`config.mk`:
```
export PLATFORM = asap7
export DESIGN_NAME = instr_fetch_unit
export DESIGN_NICKNAME = d
export VERILOG_FILES = /design/src/rtl/instr_fetch_unit_pkg.sv /design/src/rtl/instr_fetch_unit_pc_counter.sv /design/src/rtl/instr_fetch_unit.sv
export SDC_FILE = /design/constraint.sdc
export NUM_CORES = 1
export LEC_CHECK = 0
export ABC_AREA = 1
export BUFFER_PORTS_ARGS = -buffer_cell BUFx2_ASAP7_75t_R
export CAP_MARGIN = 20
export CELL_PAD_IN_SITES_DETAIL_PLACEMENT = 1
export CELL_PAD_IN_SITES_GLOBAL_PLACEMENT = 2
export CORE_MARGIN = 1
export CORE_UTILIZATION = 27
export CORNER = WC
export DETAILED_ROUTE_END_ITERATION = 8
export PLACE_DENSITY_LB_ADDON = 0.1
export SLEW_MARGIN = 0
export SYNTH_ARGS = -nofsm -noshare
export SYNTH_HDL_FRONTEND = slang
export SYNTH_HIERARCHICAL = 1
export SYNTH_MINIMUM_KEEP_SIZE = 0
export SYNTH_SLANG_ARGS = --single-unit
```
`constraint.sdc`:
```
# times in ps, capacitances in fF
create_clock -name clk -period 415 [get_ports clk]
set_input_delay 0 -clock clk [delete_from_list [all_inputs] [get_ports clk]]
set_output_delay 0 -clock clk [all_outputs]
set_load 3 [all_outputs]
```
`src/rtl/instr_fetch_unit_pkg.sv`:
```
// Shared definitions for the instruction fetch unit: opcode values, the opcode
// field position, and the fetch FSM state encoding.
package instr_fetch_unit_pkg;

    localparam int INSTR_W = 16;
    localparam int OPC_HI  = 15;
    localparam int OPC_LO  = 13;

    localparam logic [2:0] OPC_MV  = 3'b000;
    localparam logic [2:0] OPC_MVI = 3'b001;
    localparam logic [2:0] OPC_ADD = 3'b010;
    localparam logic [2:0] OPC_SUB = 3'b011;

    typedef enum logic [2:0] {
        S_IDLE   = 3'd0,
        S_RD_OP  = 3'd1,
        S_WT_OP  = 3'd2,
        S_RD_IMM = 3'd3,
        S_WT_IMM = 3'd4,
        S_ISSUE  = 3'd5,
        S_EXEC   = 3'd6
    } fetch_state_t;

    function automatic logic [2:0] opcode_of(input logic [INSTR_W-1:0] word);
        return word[OPC_HI:OPC_LO];
    endfunction

endpackage

```
`src/rtl/instr_fetch_unit_pc_counter.sv`:
```
// Program counter: load has priority over increment; wraps modulo 2**ADDR_W.
module instr_fetch_unit_pc_counter #(
    parameter int ADDR_W   = 8,
    parameter int RESET_PC = 0
) (
    input  logic              clk,
    input  logic              rst,
    input  logic              inc,
    input  logic              load,
    input  logic [ADDR_W-1:0] load_val,
    output logic [ADDR_W-1:0] pc
);

    always_ff @(posedge clk or negedge rst) begin
        if (!rst) begin
            pc <= ADDR_W'(RESET_PC);
        end else if (load) begin
            pc <= load_val;
        end else if (inc) begin
            pc <= pc + ADDR_W'(1);
        end
    end

endmodule

```
`src/rtl/instr_fetch_unit.sv`:
```
// Instruction fetch unit: reads opcode (and mvi immediate) words from a
// synchronous ROM, issues them to the control unit and waits for done.
module instr_fetch_unit
    import instr_fetch_unit_pkg::*;
#(
    parameter int         ADDR_W   = 8,
    parameter logic [2:0] OP_MVI   = OPC_MVI,
    parameter int         RESET_PC = 0
) (
    input  logic               clk,
    input  logic               rst,
    input  logic               run,
    output logic [ADDR_W-1:0]  mem_addr,
    output logic               mem_rd,
    input  logic [15:0]        mem_data,
    output logic [15:0]        instr,
    output logic [15:0]        imm,
    output logic               new_instr,
    input  logic               done,
    input  logic               pc_load,
    input  logic [ADDR_W-1:0]  pc_load_val,
    output logic [ADDR_W-1:0]  pc
);

    fetch_state_t state, state_nxt;
    logic         pc_inc;
    logic         pc_ld;
    logic         op_cap;
    logic         imm_cap;
    logic         imm_clr;

    instr_fetch_unit_pc_counter #(
        .ADDR_W   (ADDR_W),
        .RESET_PC (RESET_PC)
    ) u_pc (
        .clk      (clk),
        .rst      (rst),
        .inc      (pc_inc),
        .load     (pc_ld),
        .load_val (pc_load_val),
        .pc       (pc)
    );

    assign mem_addr = pc;

    always_comb begin
        state_nxt = state;
        mem_rd    = 1'b0;
        new_instr = 1'b0;
        pc_inc    = 1'b0;
        pc_ld     = 1'b0;
        op_cap    = 1'b0;
        imm_cap   = 1'b0;
        imm_clr   = 1'b0;
        case (state)
            S_IDLE: begin
                if (run) state_nxt = S_RD_OP;
            end
            S_RD_OP: begin
                mem_rd    = 1'b1;
                pc_inc    = 1'b1;
                state_nxt = S_WT_OP;
            end
            S_WT_OP: begin
                op_cap = 1'b1;
                if (opcode_of(mem_data) == OP_MVI) begin
                    state_nxt = S_RD_IMM;
                end else begin
                    imm_clr   = 1'b1;
                    state_nxt = S_ISSUE;
                end
            end
            S_RD_IMM: begin
                mem_rd    = 1'b1;
                pc_inc    = 1'b1;
                state_nxt = S_WT_IMM;
            end
            S_WT_IMM: begin
                imm_cap   = 1'b1;
                state_nxt = S_ISSUE;
            end
            S_ISSUE: begin
                new_instr = 1'b1;
                state_nxt = S_EXEC;
            end
            S_EXEC: begin
                // Branch target only accepted together with completion of the instruction
                if (done) begin
                    pc_ld     = pc_load;
                    state_nxt = S_IDLE;
                end
            end
            default: state_nxt = S_IDLE;
        endcase
    end

    always_ff @(posedge clk or negedge rst) begin
        if (!rst) begin
            state <= S_IDLE;
            instr <= '0;
            imm   <= '0;
        end else begin
            state <= state_nxt;
            if (op_cap)  instr <= mem_data;
            if (imm_cap) imm   <= mem_data;
            else if (imm_clr) imm <= '0;
        end
    end

endmodule

```
==> results of run 1 <==
==> per-stage QoR <==
| stage | hold slack, ps | setup slack (ps) |
|---|---|---|
| after detailed placement | 38.67 | 44.49 |
| after floorplan | -28.25 | 28.92 |
| after CTS | 0.09054 | 31.94 |
| final | 3.890 | 35.16 |
| after global placement | 38.95 | 48.65 |
| after global routing | 2.996 | 18.38 |
==> worst max-delay path: stages, from the launching register on <==
cell         delay, ps
DFFASRHQNx1        104
NOR2x1              38
AND4x1              81
BUFx2               59
AOI22x1             19
BUFx2               34
NAND2x1             18
==> what timing repair did <==
action                    4_1_cts  5_1_grt
hold buffers                   87        0
hold endpoints to repair       67        0
setup buffers                   0        0
==> registers in the layout, summed over array words and instances (netlist names) <==
signal,cells
state,3
imm,16
instr,16
u_pc/pc,8
==> power groups by stage <==
stage | Clock, mW | Sequential (mW) | Combinational (mW)
floorplan | 0 | 0.200 | 0.252
global placement | 0 | 0.204 | 0.324
detailed placement | 0 | 0.204 | 0.325
CTS | 0.0629 | 0.201 | 0.348
global route | 0.0649 | 0.205 | 0.363
finish | 0.0598 | 0.201 | 0.342
==> metal layers <==
metal | vias up | part of all wire (%)
M2 | 1502 | 41
M4 | 49 | 5.1
M3 | 108 | 48
M6 | 0 | 0
M1 | 1076 | -
M7 | - | 0
M5 | 0 | 5.1
==> cell families after synthesis <==
kind of cell              synth area share [%]
other                                   0.2595
xor gates and xnor gates                 1.471
AOI/OAI and AO/OA                        19.64
buffers and inverters                    11.68
DFF                                      48.36
and+or+nand+nor                          18.60
==> placed cells by master (no fill, tap or decap), drive strengths merged <==
cell type,n
AND2,3
AND4,1
AO21,8
AO22,5
AOI21,3
AOI22,2
BUF,179
DFFASRHQN,43
INV,54
NAND2,38
NAND3,4
NOR2,11
NOR3,3
OA21,15
OA211,1
OAI21,24
OAI22,1
TIEHI,43
XOR2,3
==> final cells by class <==
type	count	area, µm²	share of cell area [%]
sequential	43	16.30	32.63
tie	43	1.881	3.765
multi-input combinational	122	13.38	26.80
clock inverter	2	0.1895	0.3795
clock buffer	6	0.6853	1.372
tap	82	2.391	4.787
timing repair buffer	173	12.70	25.42
inverter	52	2.420	4.845
==> path summary, 6_finish.rpt <==
| kind | depth (start not counted) | end |
|---|---|---|
| worst max register to register | 6 | u_pc/pc[7] |
| worst max-delay path | 6 | u_pc/pc[7] |
| worst min-delay path | 5 | imm[15] |
| max in group asynchronous | 5 | u_pc/pc[5] |
| min in group asynchronous | 5 | instr[3] |
| worst min register to register | 1 | imm[8] |
==> results.yml, run 1 <==
run_status:
  outcome: "completed"
grt:
  grt.overflow.total: 0
  grt_start_max_net_pins: 33
  grt_pass1_wl_mm: 1.333
  grt.m2_usage_pct: 12.67
  m3_usage_pct: 11.79
  use_m4_pct: 2.158
  busiest_layer: "M2"
  grtUsageTotal_pct: 5.893
  grt_pass1_vias: 2830
critical_path:
  cp.required_ps: 471
  arrival_ps: 436
  worst_setup_path_start_kind: "register"
  end_kind: "register"
  path_class: "register to register"
  rrSetupSlack_ps: 35
  critPathLaunch: "state[1]"
  r2r_start: "state[1]"
  cp_max_fo: 7
worst_hold_path:
  hold_start: "mem_data[15]"
  holdCritPathClass: "input port to register"
cells_and_area:
  nFillCells: 876
  fin_util_pct: 40.56
  layout.cells.non_filler: 523
  diodes: 0
  drive_gt1_share_pct: 48.98
  area_delta_synth_final_pct: 48.18
  nets: 469
  final_area_um2: 49.95
routing:
  first_pass_iters: 3
  initialDrtViolationCount: 26
  antenna_left: 0
  num_vias: 2735
  wl_m3_um: 387
  routed-wl-m4_um: 41
  drt-m2-wl_um: 331
  drt-vias-per-instance: 5.229
  wl_um: 802
  wl_per_cell_um: 1.533
  drc_errors: 0
yosys:
  ys_warn_count: 33
  ys_types: 30
  syn_avg_cell_area_um2: 0.1428
  synth_top_area_share_pct: 48.36
  synth_area_leaders: "DFFASRHQNx1 48%, NAND2x1 9.6%, OAI21x1 8.3%, INVx1 5.8%, OA21x2 4.5%"
  synth_seq_cells: 43
  synth_most_common_cell: "INVx1"
  yosys.area.top_type: "DFFASRHQNx1"
  synth-seq-area-share_pct: 48.36
  syn_inst: 236
  synth_ff_type: "DFFASRHQNx1"
  netlist_area_um2: 33.71
  async_flop_share_pct: 100.0
  synth_common_cells: "45 x INVx1, 43 x DFFASRHQNx1, 37 x NAND2x1"
power_and_ir_drop:
  p_leak_nw: 468.2
  switching_share_pct: 43.73
  pwr-share-clk_pct: 9.9
  vdd_drop_max_uv: 4115
  comb_power_share_pct: 56.8
  p_seq_share_pct: 33.3
  p_total_uw: 602.4
  power.density_nw_per_um2: 12060
  power.switching_uw: 263.4
  p_int_uw: 338.5
timing:
  maxSlewHeadroom_pct: 45.80
  setup_tns_ps: 0
  tightestPinTransition_ps: 173.4
  rsz0062_at_grt: "no"
  slew_viol_final: 0
  max_freq_mhz: 2633
  clock_skew_ps: 4.703
  hold_viol: 0
  period_needed_ps: 379.8
  min_period_over_period_pct: 91.53
  finalSetupViolCount: 0
clock_network:
  clk_path_buf_depth: 2
  clkLatencyLatePin_ps: 83
  cts.clk_slew.worst_paths_ps: 42
  numCtsBuffers: 5
  cts.repair.resized: 0
  cts_htree_levels: 2
  cts-root-buf: "BUFx4"
  cts_num_sinks: 43
  cts_tree: "done"
place:
  place_hpwl_um: 563.3
  port_buffers: 78
  dp_cells: 428
  dpl_cell_area_um2: 42.73
  gp_congestion: 0.5045
floorplanning:
  ios: 79
  coreArea_um2: 123.1
  row_count: 41
  dieWidth_um: 13.17
  die_h_um: 13.17
  start_util_pct: 27.37
  die_area_um2: 173.5
run:
  drv_cap: 0
No activity file was read; power rests on OpenSTA's default activity.
==> inputs of run 2 (changes only) <==
Settings changed: REMOVE_ABC_BUFFERS set to 1.
==> results.yml, run 2 (same netlist as run 1, synthesis figures left out) <==
clock_network:
  cts_tree: "done"
  clkLatencyLatePin_ps: 84
  cts_num_sinks: 43
  cts-root-buf: "BUFx4"
  numCtsBuffers: 5
  clk_path_buf_depth: 2
  cts.clk_slew.worst_paths_ps: 42
  cts_htree_levels: 2
place:
  pre_cts_slack_ps: 37.55
  place_hpwl_um: 559.1
  port_buffers: 78
  dp_cells: 428
  gp_congestion: 0.4952
timing:
  tightestPinTransition_ps: 189.6
  setup_slack_ps: 24.85
  slew_viol_final: 0
  clock_skew_ps: 6.201
  maxSlewHeadroom_pct: 40.74
  min_period_over_period_pct: 94.01
  period_needed_ps: 390.2
  finalSetupViolCount: 0
  rsz0062_at_grt: "no"
  hold_viol: 1
  hold_slack_ps: -0.05027
  max_freq_mhz: 2563
grt:
  grt_pass1_wl_mm: 1.269
  grt.overflow.total: 0
  grt_start_max_net_pins: 28
  grt_pass1_vias: 2765
  grtUsageTotal_pct: 5.617
floorplanning:
  row_count: 41
  die_h_um: 13.17
  start_util_pct: 27.37
  coreArea_um2: 123.1
  die_area_um2: 173.5
  ios: 79
  dieWidth_um: 13.17
critical_path:
  path_class: "register to register"
  arrival_ps: 451
  end_kind: "register"
  cp_max_fo: 7
  cp.required_ps: 476
  worst_setup_path_start_kind: "register"
routing:
  antenna_left: 0
  num_vias: 2675
  first_pass_iters: 4
  wl_um: 775
  drt-vias-per-instance: 5.115
  wl_per_cell_um: 1.482
  drc_errors: 0
  initialDrtViolationCount: 44
run_status:
  outcome: "complete, but fails checks"
  violations: "negative hold slack"
run:
  drv_cap: 0
cells_and_area:
  most-common-layout-cells: "170 x BUFx2, 45 x INVx1, 43 x DFFASRHQNx1, 43 x TIEHIx1, 37 x NAND2x1"
  final_common_cell: "BUFx2"
  top_regs: "imm: 16 flops, instr: 16 flops, u_pc/pc: 8 flops"
  area_delta_synth_final_pct: 48.05
  nets: 469
  diodes: 0
  drive_gt1_share_pct: 49.21
  layout.cells.non_filler: 523
power_and_ir_drop:
  vdd_drop_max_uv: 3834
  power.density_nw_per_um2: 12030
  p_leak_nw: 467.9
worst_hold_path:
  holdCritPathClass: "input port to register"
[run 2: area by class of cell]
type	instances	area, µm²
timing repair buffer	173	12.71
clock buffer	5	0.5103
clock inverter	3	0.2916
multi-input combinational	122	13.40
tie	43	1.881
tap	82	2.391
inverter	52	2.420
sequential	43	16.30
fill	875	73.24
[run 2: report_power, final]
part,total (mW),internal (mW),switching [mW]
clock,0.0567,0.0207,0.0360
combinational,0.344,0.152,0.192
sequential,0.200,0.163,0.0367
total,0.601,0.335,0.265
[run 2: final timing paths]
| check | from | to | slack, ps | cells after the start |
|---|---|---|---|---|
| min | mem_data[13] | instr[13] | -0.05 | 5 |
| max in group asynchronous | rst | instr[10] | 325 | 5 |
| min in group asynchronous | rst | instr[13] | 9 | 5 |
| min reg2reg | imm[7] | imm[7] | 81 | 1 |
| max reg2reg | state[2] | u_pc/pc[1] | 25 | 7 |
| max | state[2] | u_pc/pc[1] | 25 | 7 |
[run 2: routing by layer]
| metal | share of wire [%] | GRT usage [%] | wire length (µm) |
|---|---|---|---|
| M4 | 4.9 | 1.613 | 38 |
| M3 | 48 | 11.06 | 373 |
| M6 | 0 | 0 | 0 |
| M2 | 41 | 12.16 | 317 |
| M5 | 5.9 | 2.803 | 46 |
| M7 | 0 | 0 | 0 |
[run 2: critical path, stage by stage, from the launching register on]
cell	delay [ps]
DFFASRHQNx1	104
NOR2x1	37
AND4x2	74
BUFx2	52
AO21x1	33
OAI22x1	17
BUFx2	32
AOI21x1	17
[run 2: metrics by stage]
stage | hold WS [ps] | setup TNS, ps | power [mW] | instance area, µm² | utilization (%)
CTS | 0.2781 | 0 | 0.6076 | 49.75 | 40.40
global placement | 37.85 | 0 | 0.5281 | 42.75 | 34.71
floorplan | -28.25 | -1044 | 0.4319 | 33.99 | -
global route | 1.679 | 0 | 0.6303 | 49.91 | 40.53
finish | -0.05027 | 0 | 0.6006 | 49.91 | 40.53
detailed placement | 38.43 | 0 | 0.5292 | 42.75 | 34.71
[run 2: repair_timing]
item                                    in CTS  in global routing
endpoints found under the setup margin       0                  1
hold buffers                                85                  2
setup buffers                                0                  0
gates resized for setup                      0                  1
hold endpoints to repair                    70                  2
==> inputs of run 3 (changes only) <==
Settings changed: CTS_CLUSTER_DIAMETER set to 25, SYNTH_HIERARCHICAL 1 to not set, SYNTH_MINIMUM_KEEP_SIZE 0 to not set.
==> results.yml, run 3 <==
run_status:
  outcome: "completed"
critical_path:
  cp_common_cell: "OAI21x1"
  cp_top_family: "compound AO/OA/AOI/OAI gates"
  worst_setup_path_start_kind: "register"
  cp.required_ps: 470
  arrival_ps: 455
  critical_path_buf_inv_count: 1
  cp_cell_sequence: "NOR2x1 > NAND2x2 > OAI21x1 > OAI21x1 > OAI21x1 > BUFx2"
  reg2reg_to: "u_pc.pc[6]"
  max_stage_delay_ps: 124
  r2r_start: "state[2]"
  cp_max_fo: 7
  path_class: "register to register"
  end_kind: "register"
  rrSetupSlack_ps: 15
  reg2reg_depth: 6
  slowest_stage: "DFFASRHQNx1"
grt:
  grt_pass1_wl_mm: 1.330
  grtUsageTotal_pct: 6.057
  grt_start_max_net_pins: 33
  grt.overflow.total: 0
  grt_pass1_vias: 2951
floorplanning:
  coreArea_um2: 119.0
  start_util_pct: 27.93
  die_h_um: 13.09
  ios: 79
  dieWidth_um: 13.09
  row_count: 40
  die_area_um2: 171.4
timing:
  hold_viol: 0
  period_needed_ps: 400.2
  clock_skew_ps: 4.898
  min_period_over_period_pct: 96.43
  finalSetupViolCount: 0
  rsz0062_at_grt: "no"
  max_freq_mhz: 2499
  slew_viol_final: 0
  maxSlewHeadroom_pct: 44.67
  tightestPinTransition_ps: 177.1
worst_hold_path:
  holdPathStages: 5
  hold_start: "pc_load"
  holdCritPathClass: "input port to register"
  min_to: "u_pc.pc[3]"
power_and_ir_drop:
  p_leak_nw: 484.8
  power.density_nw_per_um2: 11520
  vdd_drop_max_uv: 4404
place:
  dp_cells: 433
  gp_congestion: 0.5021
  place_hpwl_um: 557.9
  dpl_cell_area_um2: 42.22
  port_buffers: 78
cells_and_area:
  most-common-layout-cells: "179 x BUFx2, 62 x INVx1, 43 x DFFASRHQNx1, 43 x TIEHIx1, 25 x NOR2x1"
  layout.cells.non_filler: 541
  nets: 489
  drive_gt1_share_pct: 44.69
  nFillCells: 890
  final_area_um2: 50.32
  area_delta_synth_final_pct: 51.43
  top_regs: "imm: 16 flops, instr: 16 flops, u_pc.pc: 8 flops"
  final_common_cell: "BUFx2"
  diodes: 0
routing:
  wl_um: 811
  wl_per_cell_um: 1.499
  antenna_left: 0
  initialDrtViolationCount: 53
  drt-vias-per-instance: 5.170
  drc_errors: 0
  num_vias: 2797
  first_pass_iters: 2
yosys:
  synth_area_leaders: "DFFASRHQNx1 49%, INVx1 8.2%, OAI22x1 7.0%, NOR2x1 6.6%, AO21x1 5.5%"
  ys_types: 27
  synth_top_area_share_pct: 49.06
  synth_ff_type: "DFFASRHQNx1"
  netlist_area_um2: 33.23
  syn_inst: 243
  yosys.area.top_type: "DFFASRHQNx1"
  synth_most_common_cell: "INVx1"
  synth_seq_cells: 43
  ys_warn_count: 1
  synth-seq-area-share_pct: 49.06
  synth_common_cells: "62 x INVx1, 43 x DFFASRHQNx1, 25 x NOR2x1"
  syn_avg_cell_area_um2: 0.1367
  async_flop_share_pct: 100.0
clock_network:
  clk_path_buf_depth: 2
  cts_tree: "done"
  cts.clk_slew.worst_paths_ps: 38
  cts_num_sinks: 43
  clkLatencyLatePin_ps: 82
  cts-root-buf: "BUFx4"
  cts.repair.resized: 0
  cts_htree_levels: 2
  numCtsBuffers: 5
run:
  drv_cap: 0
-- run 3: cell types whose count changed in the layout (fill, tap and decap cells not counted), sizes merged, moves of 13 or more --
cell	previous run	this run
OA21	15	0
NAND2	38	14
INV	55	71
AO21	8	21
OAI22	1	16
NOR2	11	28
-- run 3: logic make-up after synthesis --
| kind of cell | count (synthesis) | share of synthesized area [%] |
|---|---|---|
| flip-flops | 43 | 49.06 |
| other | 1 | 0.1316 |
| buffers and inverters | 83 | 13.56 |
| AO/OA/AOI/OAI | 62 | 21.68 |
| AND/OR/NAND/NOR | 54 | 15.58 |
-- run 3: worst max path at each step --
stage / startpoint / to / slack (ps) / depth (start not counted)
after floorplan: state[0] / imm[0] / -51 / 4
after global placement: state[2] / u_pc.pc[4] / 36 / 7
after detailed placement: state[2] / u_pc.pc[4] / 34 / 7
after CTS: state[2] / u_pc.pc[6] / 4 / 6
after global routing: state[2] / u_pc.pc[7] / 0.5 / 6
final: state[2] / u_pc.pc[6] / 15 / 6
-- run 3: through the flow --
step | hold slack, ps | utilization [%] | setup WS (ps) | power (mW) | setup TNS [ps]
after global routing | 14.18 | 42.29 | 0.5266 | 0.6099 | 0
after detailed placement | 34.17 | 35.49 | 33.74 | 0.5105 | 0
after CTS | 12.14 | 41.99 | 4.122 | 0.5805 | 0
after floorplan | -28.25 | - | -51.03 | 0.4188 | -816.5
after global placement | 34.28 | 35.49 | 35.72 | 0.5099 | 0
final | 12.98 | 42.29 | 14.81 | 0.5796 | 0
-- run 3: area by class of cell --
cell class	count	area (µm²)	share of cell area [%]
clock inverters	2	0.1458	0.2898
flip-flops and latches	43	16.30	32.40
inverters	69	3.193	6.346
multi-input cells	116	12.38	24.60
clock buffers	6	0.5832	1.159
well taps	80	2.333	4.636
tie cells	43	1.881	3.738
repair buffers	182	13.50	26.83
-- run 3: power breakdown --
group | internal [mW] | switching, mW
clock network | 0.0205 | 0.0319
logic | 0.141 | 0.193
registers | 0.155 | 0.0374
total | 0.316 | 0.263
-- run 3: metal layers --
layer | GRT usage, % | routed length, µm
M2 | 12.66 | 313
M3 | 12.62 | 406
M4 | 2.251 | 54
M5 | 2.079 | 37
M6 | 0 | 0
M7 | 0 | 0
-- run 3: tightest hold or removal path, cell delays in order --
cell and delay [ps]:
BUFx2 19, AND2x2 30, NAND2x1 37, OAI21x1 21, AOI21x1 14
-- run 3: what timing repair did --
item | CTS | global route
hold buffers | 96 | 0
setup buffers | 0 | 4
endpoints found under the hold margin | 68 | 0
endpoints found under the setup margin | 0 | 4
